`src/rtl/alu_share_arbiter.sv`:
```
// Round-robin owner of a single shared ALU between two requesters.
// It captures the winner's operands, waits a fixed ALU latency, and returns the result only to the owner.
module alu_share_arbiter #(
  parameter int unsigned WIDTH       = 4,
  parameter int unsigned ALU_LATENCY = 1
) (
  input  logic             clk,
  input  logic             rst_n,
  input  logic             req0,
  input  logic [WIDTH-1:0] a0,
  input  logic [WIDTH-1:0] b0,
  input  logic [1:0]       op0,
  output logic             gnt0,
  output logic             done0,
  output logic [WIDTH-1:0] res0,
  output logic             err0,
  input  logic             req1,
  input  logic [WIDTH-1:0] a1,
  input  logic [WIDTH-1:0] b1,
  input  logic [1:0]       op1,
  output logic             gnt1,
  output logic             done1,
  output logic [WIDTH-1:0] res1,
  output logic             err1,
  output logic [WIDTH-1:0] alu_a,
  output logic [WIDTH-1:0] alu_b,
  output logic [1:0]       alu_op,
  output logic             alu_start,
  input  logic [WIDTH-1:0] alu_result,
  input  logic             alu_overflow,
  input  logic             alu_div_by_zero,
  output logic             busy
);

  localparam int unsigned CNT_W = 4;
  localparam logic [CNT_W-1:0] LAST_CNT = CNT_W'(ALU_LATENCY - 1);

  typedef enum logic [1:0] {
    ST_IDLE = 2'd0,
    ST_EXEC = 2'd1,
    ST_RESP = 2'd2
  } state_t;

  state_t           state, state_nxt;
  logic [CNT_W-1:0] cnt, cnt_nxt;
  logic             prio, prio_nxt;
  logic             owner, owner_nxt;
  logic             winner;

  logic             gnt0_nxt, gnt1_nxt, done0_nxt, done1_nxt;
  logic             err0_nxt, err1_nxt, alu_start_nxt, busy_nxt;
  logic [WIDTH-1:0] res0_nxt, res1_nxt, alu_a_nxt, alu_b_nxt;
  logic [1:0]       alu_op_nxt;

  // Registers: FSM state, bookkeeping and every output
  always_ff @(posedge clk or negedge rst_n) begin
    if (!rst_n) begin
      state     <= ST_IDLE;
      cnt       <= '0;
      prio      <= 1'b0;
      owner     <= 1'b0;
      gnt0      <= 1'b0;
      gnt1      <= 1'b0;
      done0     <= 1'b0;
      done1     <= 1'b0;
      res0      <= '0;
      res1      <= '0;
      err0      <= 1'b0;
      err1      <= 1'b0;
      alu_a     <= '0;
      alu_b     <= '0;
      alu_op    <= '0;
      alu_start <= 1'b0;
      busy      <= 1'b0;
    end else begin
      state     <= state_nxt;
      cnt       <= cnt_nxt;
      prio      <= prio_nxt;
      owner     <= owner_nxt;
      gnt0      <= gnt0_nxt;
      gnt1      <= gnt1_nxt;
      done0     <= done0_nxt;
      done1     <= done1_nxt;
      res0      <= res0_nxt;
      res1      <= res1_nxt;
      err0      <= err0_nxt;
      err1      <= err1_nxt;
      alu_a     <= alu_a_nxt;
      alu_b     <= alu_b_nxt;
      alu_op    <= alu_op_nxt;
      alu_start <= alu_start_nxt;
      busy      <= busy_nxt;
    end
  end

  // Next-state and next-output logic; pulses default low, everything else holds
  always_comb begin
    state_nxt     = state;
    cnt_nxt       = cnt;
    prio_nxt      = prio;
    owner_nxt     = owner;
    gnt0_nxt      = 1'b0;
    gnt1_nxt      = 1'b0;
    done0_nxt     = 1'b0;
    done1_nxt     = 1'b0;
    alu_start_nxt = 1'b0;
    res0_nxt      = res0;
    res1_nxt      = res1;
    err0_nxt      = err0;
    err1_nxt      = err1;
    alu_a_nxt     = alu_a;
    alu_b_nxt     = alu_b;
    alu_op_nxt    = alu_op;
    winner        = (req0 & req1) ? prio : req1;

    case (state)
      ST_IDLE: begin
        if (req0 | req1) begin
          owner_nxt     = winner;
          alu_a_nxt     = winner ? a1 : a0;
          alu_b_nxt     = winner ? b1 : b0;
          alu_op_nxt    = winner ? op1 : op0;
          gnt0_nxt      = ~winner;
          gnt1_nxt      = winner;
          alu_start_nxt = 1'b1;
          cnt_nxt       = '0;
          state_nxt     = ST_EXEC;
        end
      end
      ST_EXEC: begin
        cnt_nxt = cnt + CNT_W'(1);
        if (cnt == LAST_CNT) begin
          if (owner) begin
            res1_nxt  = alu_result;
            err1_nxt  = alu_overflow | alu_div_by_zero;
            done1_nxt = 1'b1;
          end else begin
            res0_nxt  = alu_result;
            err0_nxt  = alu_overflow | alu_div_by_zero;
            done0_nxt = 1'b1;
          end
          state_nxt = ST_RESP;
        end
      end
      ST_RESP: begin
        prio_nxt  = ~owner;
        state_nxt = ST_IDLE;
      end
      default: state_nxt = ST_IDLE;
    endcase

    busy_nxt = (state_nxt != ST_IDLE);
  end

endmodule

```
`config.mk`:
```
export PLATFORM = ihp-sg13g2
export DESIGN_NAME = alu_share_arbiter
export DESIGN_NICKNAME = d
export VERILOG_FILES = /design/src/rtl/alu_share_arbiter.sv
export SDC_FILE = /design/constraint.sdc
export NUM_CORES = 1
export LEC_CHECK = 0
export ABC_AREA = 1
export BUFFER_PORTS_ARGS = -buffer_cell sg13g2_buf_2
export CAP_MARGIN = 40
export CORE_MARGIN = 24
export CORE_UTILIZATION = 40
export CTS_CLUSTER_SIZE = 8
export DETAILED_ROUTE_END_ITERATION = 7
export GPL_TIMING_DRIVEN = 0
export PLACE_DENSITY = 0.68
export SETUP_SLACK_MARGIN = 0.4
export SLEW_MARGIN = 30
export SYNTH_ARGS = -nofsm -noshare
export SYNTH_HDL_FRONTEND = slang
export SYNTH_SLANG_ARGS = --single-unit
```
`constraint.sdc`:
```
create_clock -name clk -period 1.8 [get_ports clk]
set_input_delay 0.09 -clock clk [delete_from_list [all_inputs] [get_ports clk]]
set_output_delay 0.09 -clock clk [all_outputs]
set_load 0.005 [all_outputs]
```
==> results of run 1 <==
-- critical path: cells and delay by family (launching register included) --
kind | cells | cell delay [ns]
simple gates | 4 | 0.47
flops | 1 | 0.21
buf+inv | 3 | 0.29
-- path summary, 6_finish.rpt --
| path | startpoint | endpoint | slack (ns) | cells after the start |
|---|---|---|---|---|
| setup / recovery | state[0] | res0[1] | 0.70 | 7 |
| hold / removal | alu_result[3] | res1[3] | 0.05 | 3 |
| setup reg to reg | state[0] | res0[1] | 0.70 | 7 |
| hold reg to reg | res1[1] | res1[1] | 0.29 | 2 |
| max in group asynchronous | rst_n | alu_a[2] | 1.25 | 3 |
| min in group asynchronous | rst_n | res1[2] | 0.24 | 2 |
-- state kept, by name, summed over array words and instances (netlist names) --
register and cells:
done1 1, alu_b 4, gnt0 1, alu_start 1, cnt 4, err0 1, err1 1, prio 1
alu_a 4, res0 4, owner 1, alu_op 2, done0 1, res1 4, busy 1, gnt1 1
state 2
-- kinds of logic (layout without fill, tap and decap cells) --
kind of cell / after synthesis / in the layout
AO/OA/AOI/OAI: 7 / 7
flip-flops: 34 / 34
buffers and inverters: 16 / 97
AND/OR/NAND/NOR: 100 / 100
-- cell type report --
| cell class | instances | area (µm²) |
|---|---|---|
| timing repair buffer | 66 | 578.8 |
| clock buffer | 9 | 130.6 |
| clock inverter | 6 | 32.66 |
| fill | 383 | 3070 |
| inverter | 10 | 56.25 |
| sequential | 34 | 1666 |
| buffer | 6 | 79.83 |
| multi-input combinational | 107 | 901.8 |
-- power groups by stage --
stage / logic (W) / registers (W) / clock network [W]
finish: 0.000836 / 0.00162 / 0.000380
global placement: 0.000812 / 0.00163 / 0
CTS: 0.000855 / 0.00162 / 0.000387
global route: 0.000942 / 0.00165 / 0.000422
detailed placement: 0.000850 / 0.00164 / 0
floorplan: 0.000453 / 0.00163 / 0
-- cells in the mapped netlist (all sizes together) --
cell,n,area [µm²]
nand2b,2,18.14
nand2,42,312.1
nor3,1,9.072
or2,1,9.072
nor2b,1,12.70
nor2,10,83.46
a21o,1,12.70
buf,6,79.83
inv,10,56.25
o21ai,3,27.22
nand3,43,390.1
dfrbpq,34,1666
a21oi,3,27.22
-- metrics by stage --
step	hold slack [ns]	instance area, µm²	cells
detailed placement	0.2795	3282	223
global placement	0.2721	3202	212
finish	0.05216	3446	238
CTS	0.04293	3446	238
global route	0.03285	3446	238
floorplan	0.1870	2703	157
-- routing by layer --
metal,up-vias,GRT usage [%]
Metal5,-,0
Metal4,0,0
Metal3,16,6.536
Metal2,553,14.69
Metal1,702,-
==> results.sh, run 1 <==
export IMPL_hold_viol_final=0
export IMPL_synth_xor_area_share_pct=0
export IMPL_synth_compound_area_share_pct=2.483
export IMPL_slew_viol_final=0
export IMPL_final_cell_mix="57 x buf_2, 43 x nand3_1, 40 x nand2_1, 34 x dfrbpq_1, 15 x inv_1"
export IMPL_syn_nets=187
export IMPL_fp_dieW_um=130.2
export IMPL_synthSimpleGateAreaFrac_pct=30.87
export IMPL_port_buffers=55
export IMPL_synthDistinctLibCells=18
export IMPL_path_cells="inv_2 > nor2_2 > nor2b_2 > buf_8 > buf_1 > nand3_1 > nand2_1"
export IMPL_rows=21
export IMPL_avgSynthCellArea_um2=17.22
export IMPL_total_power_w=0.002837
export IMPL_taps=0
export IMPL_pre_cts_ws_ns=0.7037
export IMPL_overflow=0
export IMPL_p_leak_nw=207.5
export IMPL_setup_worst_path_start_class="flop"
export IMPL_drt_wl_total_um=6054
export IMPL_dr_wl_metal3_um=2227
export IMPL_skew_ns=0.004541
export IMPL_combPwrFrac_pct=29.5
export IMPL_cts_buffers=9
export IMPL_pwr_share_clk_pct=13.4
export IMPL_period_minus_slack_ns=1.096
export IMPL_grt_pass1_wl_um=9072
export IMPL_clk_pin_slew_worst_paths_ns=0.04
export IMPL_postCtsHoldBufs=0
export IMPL_grt_total_usage_pct=5.060
export IMPL_rsz0062_at_grt="no"
export IMPL_drv_fanout=0
export IMPL_cts_resized=0
export IMPL_dp_hpwl_um=4809
export IMPL_ir_worst_vdd_uv=8607
export IMPL_clock_latency_ns=0.22
export IMPL_grt_max_degree=9
export IMPL_fp_coreArea_um2=6516
export IMPL_p_int_w=0.002097
export IMPL_switching_share_pct=26.08
export IMPL_die_area_um2=16950
export IMPL_status="finished, final reports clean"
export IMPL_power_switching_w=0.0007397
export IMPL_drt_pass1_iter_count=4
export IMPL_slowest_stage="dfrbpq_1"
export IMPL_drt_initial_drc_count=87
export IMPL_drv_cap=0
export IMPL_postRouteAntennaNets=0
export IMPL_wl_per_cell_um=25.44
export IMPL_clk_path_buf_depth=2
export IMPL_synth_comb_area_leader="simple AND/OR/NAND/NOR gates"
export IMPL_wl_metal4_um=79
export IMPL_cts_tree="built"
export IMPL_nets=264
export IMPL_syn_inst=157
export IMPL_synthMuxAreaShare_pct=0
export IMPL_synth_warnings=1
export IMPL_antenna_found_initial=0
export IMPL_initial_core_util_pct=41.49
export IMPL_timing_fmax_mhz=912.4
export IMPL_dr_max_layer_used="Metal4"
export IMPL_area_delta_synth_final_pct=27.45
export IMPL_required_ns=1.90
export IMPL_max_slew_margin_pct=87.37
export IMPL_cp_end_kind="flop"
export IMPL_worstMarginPinSlew_ns=0.3167
export IMPL_htree_levels=3
export IMPL_fin_ws_ns=0.7039
export IMPL_wl_metal2_um=3747
export IMPL_gp_congestion=0.5027
export IMPL_diodes=0
export IMPL_num_vias=1271
export IMPL_pwr_share_seq_pct=57.2
export IMPL_finalSetupViolCount=0
export IMPL_drc=0
export IMPL_synth_cell_area_um2=2703
export IMPL_die_h_um=130.2
export IMPL_finalCritPeriodShare_pct=60.89
export IMPL_ys_seq_area_share_pct=61.61
export IMPL_min_path_type="in2reg"
export IMPL_grt_pass1_vias=1342
export IMPL_critPathMaxStageDelay_ns=0.21
export IMPL_viasPerCell=5.340
export IMPL_power_density_nw_per_um2=823.3
export IMPL_ys_seq_elements=34
export IMPL_path_class="reg2reg"
export IMPL_cp_max_fo=8
export IMPL_ios=56
export IMPL_crit_arrival_ns=1.20
export IMPL_fin_setup_tns_ns=0
export IMPL_drive_gt1_share_pct=31.51
export IMPL_cts_num_sinks=34
export IMPL_final_common_cell="buf_2"
export IMPL_post_cts_setup_buffers=0
export IMPL_fin_util_pct=52.88
export IMPL_root_buffer="buf_4"
Power figures use the tool's default switching activity.
==> run 2, diff against run 1 <==
Settings changed: ABC_AREA 1 to 0, PLACE_DENSITY 0.68 to 0.71.
Clock period 1.8 ns to 1 ns, I/O delays scaled along.
==> results.sh, run 2 <==
export IMPL_synth_warnings=1
export IMPL_syn_inst=134
export IMPL_power_density_nw_per_um2=1558
export IMPL_dr_wl_metal3_um=2539
export IMPL_synth_top_area_share_pct=61.08
export IMPL_rows=21
export IMPL_cp_end_kind="flop"
export IMPL_drt_wl_total_um=7336
export IMPL_hold_ws_ns=0.03241
export IMPL_fin_setup_tns_ns=0
export IMPL_clk_pin_slew_worst_paths_ns=0.04
export IMPL_cts_buffers=9
export IMPL_drv_cap=0
export IMPL_min_path_cells=3
export IMPL_finalCritPeriodShare_pct=96.01
export IMPL_diodes=0
export IMPL_nets=267
export IMPL_grt_pass1_wl_um=10710
export IMPL_slew_viol_final=0
export IMPL_drive_gt1_share_pct=40.50
export IMPL_port_buffers=55
export IMPL_synth_most_common_cell="dfrbpq_1"
export IMPL_avgSynthCellArea_um2=20.35
export IMPL_htree_levels=3
export IMPL_path_depth=4
export IMPL_slowest_stage="nor4_2"
export IMPL_ys_flop_type="dfrbpq_1"
export IMPL_fillCellCount=351
export IMPL_postRouteAntennaNets=0
export IMPL_grt_pass1_vias=1481
export IMPL_dp_hpwl_um=5392
export IMPL_gp_congestion=0.5063
export IMPL_grt_total_usage_pct=5.822
export IMPL_synth_common_cells="34 x dfrbpq_1, 21 x nand4_1, 15 x o21ai_1, 11 x mux2_1, 11 x nand3_1"
export IMPL_dr_max_layer_used="Metal4"
export IMPL_synthDistinctLibCells=22
export IMPL_path_class="reg2reg"
export IMPL_clock_latency_ns=0.22
export IMPL_min_path_type="in2reg"
export IMPL_wl_metal4_um=312
export IMPL_root_buffer="buf_4"
export IMPL_antenna_found_initial=0
export IMPL_critPathMaxStageDelay_ns=0.21
export IMPL_drt_initial_drc_count=102
export IMPL_overflow=0
export IMPL_grt_max_degree=9
export IMPL_drt_pass1_iter_count=4
export IMPL_rsz0062_at_grt="yes"
export IMPL_p_leak_nw=190.4
export IMPL_rr_worst_depth=4
export IMPL_ir_worst_vdd_uv=9675
export IMPL_timing_fmax_mhz=1042
export IMPL_initial_core_util_pct=41.61
export IMPL_hold_viol_final=0
export IMPL_die_h_um=130.6
export IMPL_cts_num_sinks=34
export IMPL_num_vias=1455
export IMPL_cts_tree="built"
export IMPL_area_delta_synth_final_pct=44.78
export IMPL_cp_max_fo=6
export IMPL_period_minus_slack_ns=0.9601
export IMPL_viasPerCell=6.012
export IMPL_max_slew_margin_pct=90.57
export IMPL_synthTopCellsByArea="dfrbpq_1 61%, nand4_1 8.4%, mux2_1 7.3%"
export IMPL_final_cell_mix="61 x buf_2, 28 x buf_1, 27 x dfrbpq_1, 21 x nand4_1, 15 x o21ai_1"
export IMPL_required_ns=1.10
export IMPL_worstMarginPinSlew_ns=0.2365
export IMPL_path_cells="nor4_2 > and3_1 > buf_8 > mux2_1"
export IMPL_fp_coreArea_um2=6554
export IMPL_drv_fanout=0
export IMPL_fp_dieW_um=130.6
export IMPL_setup_worst_path_start_class="flop"
export IMPL_ys_seq_elements=34
export IMPL_crit_arrival_ns=1.06
export IMPL_critical_path_top_delay_family="simple AND/OR/NAND/NOR gates"
export IMPL_final_common_cell="buf_2"
export IMPL_synth_top_area_cell="dfrbpq_1"
export IMPL_wl_metal2_um=4484
export IMPL_taps=0
export IMPL_synth_cell_area_um2=2727
export IMPL_ios=56
export IMPL_status="finished, final reports clean"
export IMPL_clk_path_buf_depth=2
export IMPL_worst_path_buf_inv=1
export IMPL_die_area_um2=17050
export IMPL_finalSetupViolCount=0
export IMPL_skew_ns=0.007224
export IMPL_ys_seq_area_share_pct=61.08
export IMPL_wl_per_cell_um=30.31
export IMPL_syn_nets=164
export IMPL_drc=0
[run 2: cell types whose count changed in the layout (fill, tap and decap cells not counted), sizes merged, moves of 2 or more]
cell and delta:
nand2 -36, inv -5, nand3 -32, mux2 +11, o21ai +12, and3 +4
nand4 +21, buf +31, or2 +2, nor2 -8
[run 2: timing repair]
action | CTS | global route
gates resized for setup | 23 | 12
hold buffers | 0 | 0
setup buffers | 20 | 3
endpoints found under the setup margin | 33 | 35
pin swaps | 18 | 17
[run 2: report_power, final]
part | total [W] | internal (W) | switching (W)
combinational | 0.00251 | 0.00151 | 0.00101
clock | 0.000682 | 0.000358 | 0.000324
sequential | 0.00295 | 0.00272 | 0.000232
[run 2: logic make-up (layout without fill, tap and decap cells)]
kind of cell | after synthesis | in the layout | synth area share, %
buffers and inverters | 15 | 123 | 4.524
AO/OA/AOI/OAI | 20 | 20 | 6.852
AND/OR/NAND/NOR | 54 | 54 | 20.23
flip-flops | 34 | 34 | 61.08
multiplexers | 11 | 11 | 7.319
[run 2: per-stage QoR]
stage | util (%) | worst slack (ns) | area [µm²] | power (W) | cells
4_1_cts | 58.25 | 0.04267 | 3818 | 0.005830 | 239
3_3_place_gp | 50.14 | 0.05060 | 3286 | 0.004524 | 189
2_1_floorplan | - | 0.1098 | 2787 | 0.003919 | 134
5_1_grt | 60.24 | 0.009032 | 3948 | 0.006483 | 242
6_report | 60.24 | 0.03986 | 3948 | 0.006150 | 242
3_5_place_dp | 51.69 | 0.01229 | 3387 | 0.004669 | 203
[run 2: worst paths after layout]
check                       start  slack [ns]        to
min in group asynchronous   rst_n        0.29    cnt[3]
hold / removal              b1[1]        0.03  alu_b[1]
setup reg to reg           cnt[2]        0.04   res0[3]
hold reg to reg              prio        0.31      prio
max in group asynchronous   rst_n        0.57    cnt[1]
setup / recovery           cnt[2]        0.04   res0[3]
[run 2: layout make-up]
type	count	area (µm²)	share of cell area, %
plain buffers	10	148.8	3.768
clock buffers	10	137.9	3.493
clock inverters	6	32.66	0.8272
inverters	5	29.03	0.7353
multi-input cells	85	952.6	24.13
flip-flops and latches	34	1678	42.51
repair buffers	92	968.9	24.54
[run 2: worst register-to-register path: stages (launching register included)]
cell and delay, ns:
dfrbpq_2 0.19, nor4_2 0.21, and3_1 0.18, buf_8 0.09, mux2_1 0.16
[run 2: per-layer routing]
layer   up-vias  global-route usage, %
Metal2      657                  17.06
Metal5        -                      0
Metal1      732                      -
Metal4        0                 0.2933
Metal3       66                  7.187
==> run 3, diff against run 2 <==
--- a/constraint.sdc
+++ b/constraint.sdc
@@ -3,2 +3,2 @@
 set_output_delay 0.05 -clock clk [all_outputs]
-set_load 0.005 [all_outputs]
+set_load 0.02 [all_outputs]
==> results.sh, run 3 (synthesis gave the netlist of run 2 again) <==
export IMPL_skew_ns=0.006929
export IMPL_slew_viol_final=0
export IMPL_setup_worst_path_start_class="flop"
export IMPL_finalSetupViolCount=0
export IMPL_clk_pin_slew_worst_paths_ns=0.04
export IMPL_combPwrFrac_pct=46.5
export IMPL_power_switching_w=0.001932
export IMPL_cts_tree="built"
export IMPL_p_int_w=0.005171
export IMPL_required_ns=1.10
export IMPL_taps=0
export IMPL_nets=267
export IMPL_ios=56
export IMPL_initial_core_util_pct=41.61
export IMPL_cp_max_fo=6
export IMPL_cts_num_sinks=34
export IMPL_power_density_nw_per_um2=1662
export IMPL_area_delta_synth_final_pct=56.69
export IMPL_fin_setup_tns_ns=0
export IMPL_overflow=0
export IMPL_fin_util_pct=65.20
export IMPL_num_vias=1507
export IMPL_clk_path_buf_depth=2
export IMPL_dp_hpwl_um=5392
export IMPL_drc=0
export IMPL_final_common_cell="buf_2"
export IMPL_root_buffer="buf_4"
export IMPL_critical_path_top_delay_family="simple AND/OR/NAND/NOR gates"
export IMPL_multiInputGateArea_um2=952.6
export IMPL_rows=21
export IMPL_switching_share_pct=27.20
export IMPL_worstMarginPinSlew_ns=0.2417
export IMPL_pwr_share_seq_pct=43.7
export IMPL_fillCellCount=317
export IMPL_grt_max_degree=9
export IMPL_fp_coreArea_um2=6554
export IMPL_cts_buffers=9
export IMPL_place_area_um2=3387
export IMPL_hold_viol_final=0
export IMPL_cp_end_kind="flop"
export IMPL_seq_area_um2=1713
export IMPL_drv_fanout=0
export IMPL_finalCritPeriodShare_pct=98.01
export IMPL_slowest_stage="nor4_2"
export IMPL_port_buffers=55
export IMPL_grt_total_usage_pct=5.822
export IMPL_postRouteAntennaNets=0
export IMPL_fin_ws_ns=0.01994
export IMPL_critPathMaxStageDelay_ns=0.23
export IMPL_final_cell_mix="41 x buf_2, 28 x buf_8, 28 x buf_1, 26 x dfrbpq_2, 21 x nand4_1"
export IMPL_pwr_share_clk_pct=9.8
export IMPL_drt_initial_drc_count=71
export IMPL_path_cells="nor4_2 > and3_1 > buf_8 > mux2_1"
export IMPL_wl_per_cell_um=30.90
export IMPL_die_h_um=130.6
export IMPL_status="finished, final reports clean"
export IMPL_pre_cts_ws_ns=0.01229
export IMPL_final_area_um2=4273
export IMPL_die_area_um2=17050
export IMPL_max_slew_margin_pct=90.36
export IMPL_clock_latency_ns=0.22
export IMPL_drt_wl_total_um=7477
export IMPL_diodes=0
export IMPL_antenna_found_initial=0
export IMPL_worst_path_buf_inv=1
export IMPL_postCtsHoldBufs=0
export IMPL_timing_fmax_mhz=1020
export IMPL_viasPerCell=6.227
export IMPL_rsz0062_at_grt="yes"
export IMPL_crit_arrival_ns=1.08
export IMPL_drive_gt1_share_pct=48.35
export IMPL_htree_levels=3
export IMPL_grt_pass1_vias=1481
export IMPL_grt_pass1_wl_um=10710
export IMPL_drv_cap=0
export IMPL_period_minus_slack_ns=0.9801
export IMPL_min_path_type="in2reg"
export IMPL_ir_worst_vdd_uv=10530
export IMPL_gp_congestion=0.5063
export IMPL_p_leak_nw=183.8
export IMPL_fp_dieW_um=130.6
export IMPL_path_class="reg2reg"
export IMPL_drt_pass1_iter_count=4
[run 3: cell types whose count changed in the layout (fill, tap and decap cells not counted)]
cell      change
dfrbpq_1     -19
buf_2        -20
buf_8        +20
dfrbpq_2     +19
[run 3: final timing paths]
kind,from,end,slack (ns),cells past startpoint
max in group asynchronous,rst_n,cnt[1],0.57,3
max reg2reg,cnt[2],res0[3],0.02,4
max,cnt[2],res0[3],0.02,4
min,alu_result[2],res0[2],0.03,2
min in group asynchronous,rst_n,cnt[3],0.29,3
min reg2reg,prio,prio,0.31,2
[run 3: metal layers]
metal | track usage, % | vias up | routed length [µm]
Metal5 | 0 | - | 0
Metal3 | 7.187 | 83 | 2563
Metal2 | 17.06 | 694 | 4461
Metal1 | - | 730 | -
Metal4 | 0.2933 | 0 | 452
[run 3: timing repair]
item,4_1_cts,5_1_grt
setup buffers,20,3
pin swaps,18,17
endpoints found under the setup margin,33,54
resized for setup,23,51
[run 3: power by group through the flow]
stage          Clock [W]  Combinational, W  Sequential, W
3_5_place_dp           0           0.00195        0.00298
2_1_floorplan          0          0.000984        0.00319
6_report        0.000695           0.00330        0.00311
4_1_cts         0.000701           0.00243        0.00295
3_3_place_gp           0           0.00184        0.00294
5_1_grt         0.000776           0.00348        0.00316
[run 3: stage by stage]
stage	hold WS (ns)	total power, W	cells
floorplan	0.1470	0.004171	134
global placement	0.2477	0.004781	189
detailed placement	0.2498	0.004925	203
CTS	0.02360	0.006086	239
global route	0.01397	0.007412	242
finish	0.02973	0.007103	242
[run 3: final cells by class]
| cell class | count | area share [%] |
|---|---|---|
| clock buffer | 10 | 3.227 |
| inverter | 5 | 0.6794 |
| buffer | 10 | 3.482 |
| multi-input combinational | 85 | 22.29 |
| timing repair buffer | 92 | 29.47 |
| sequential | 34 | 40.08 |
| clock inverter | 6 | 0.7643 |
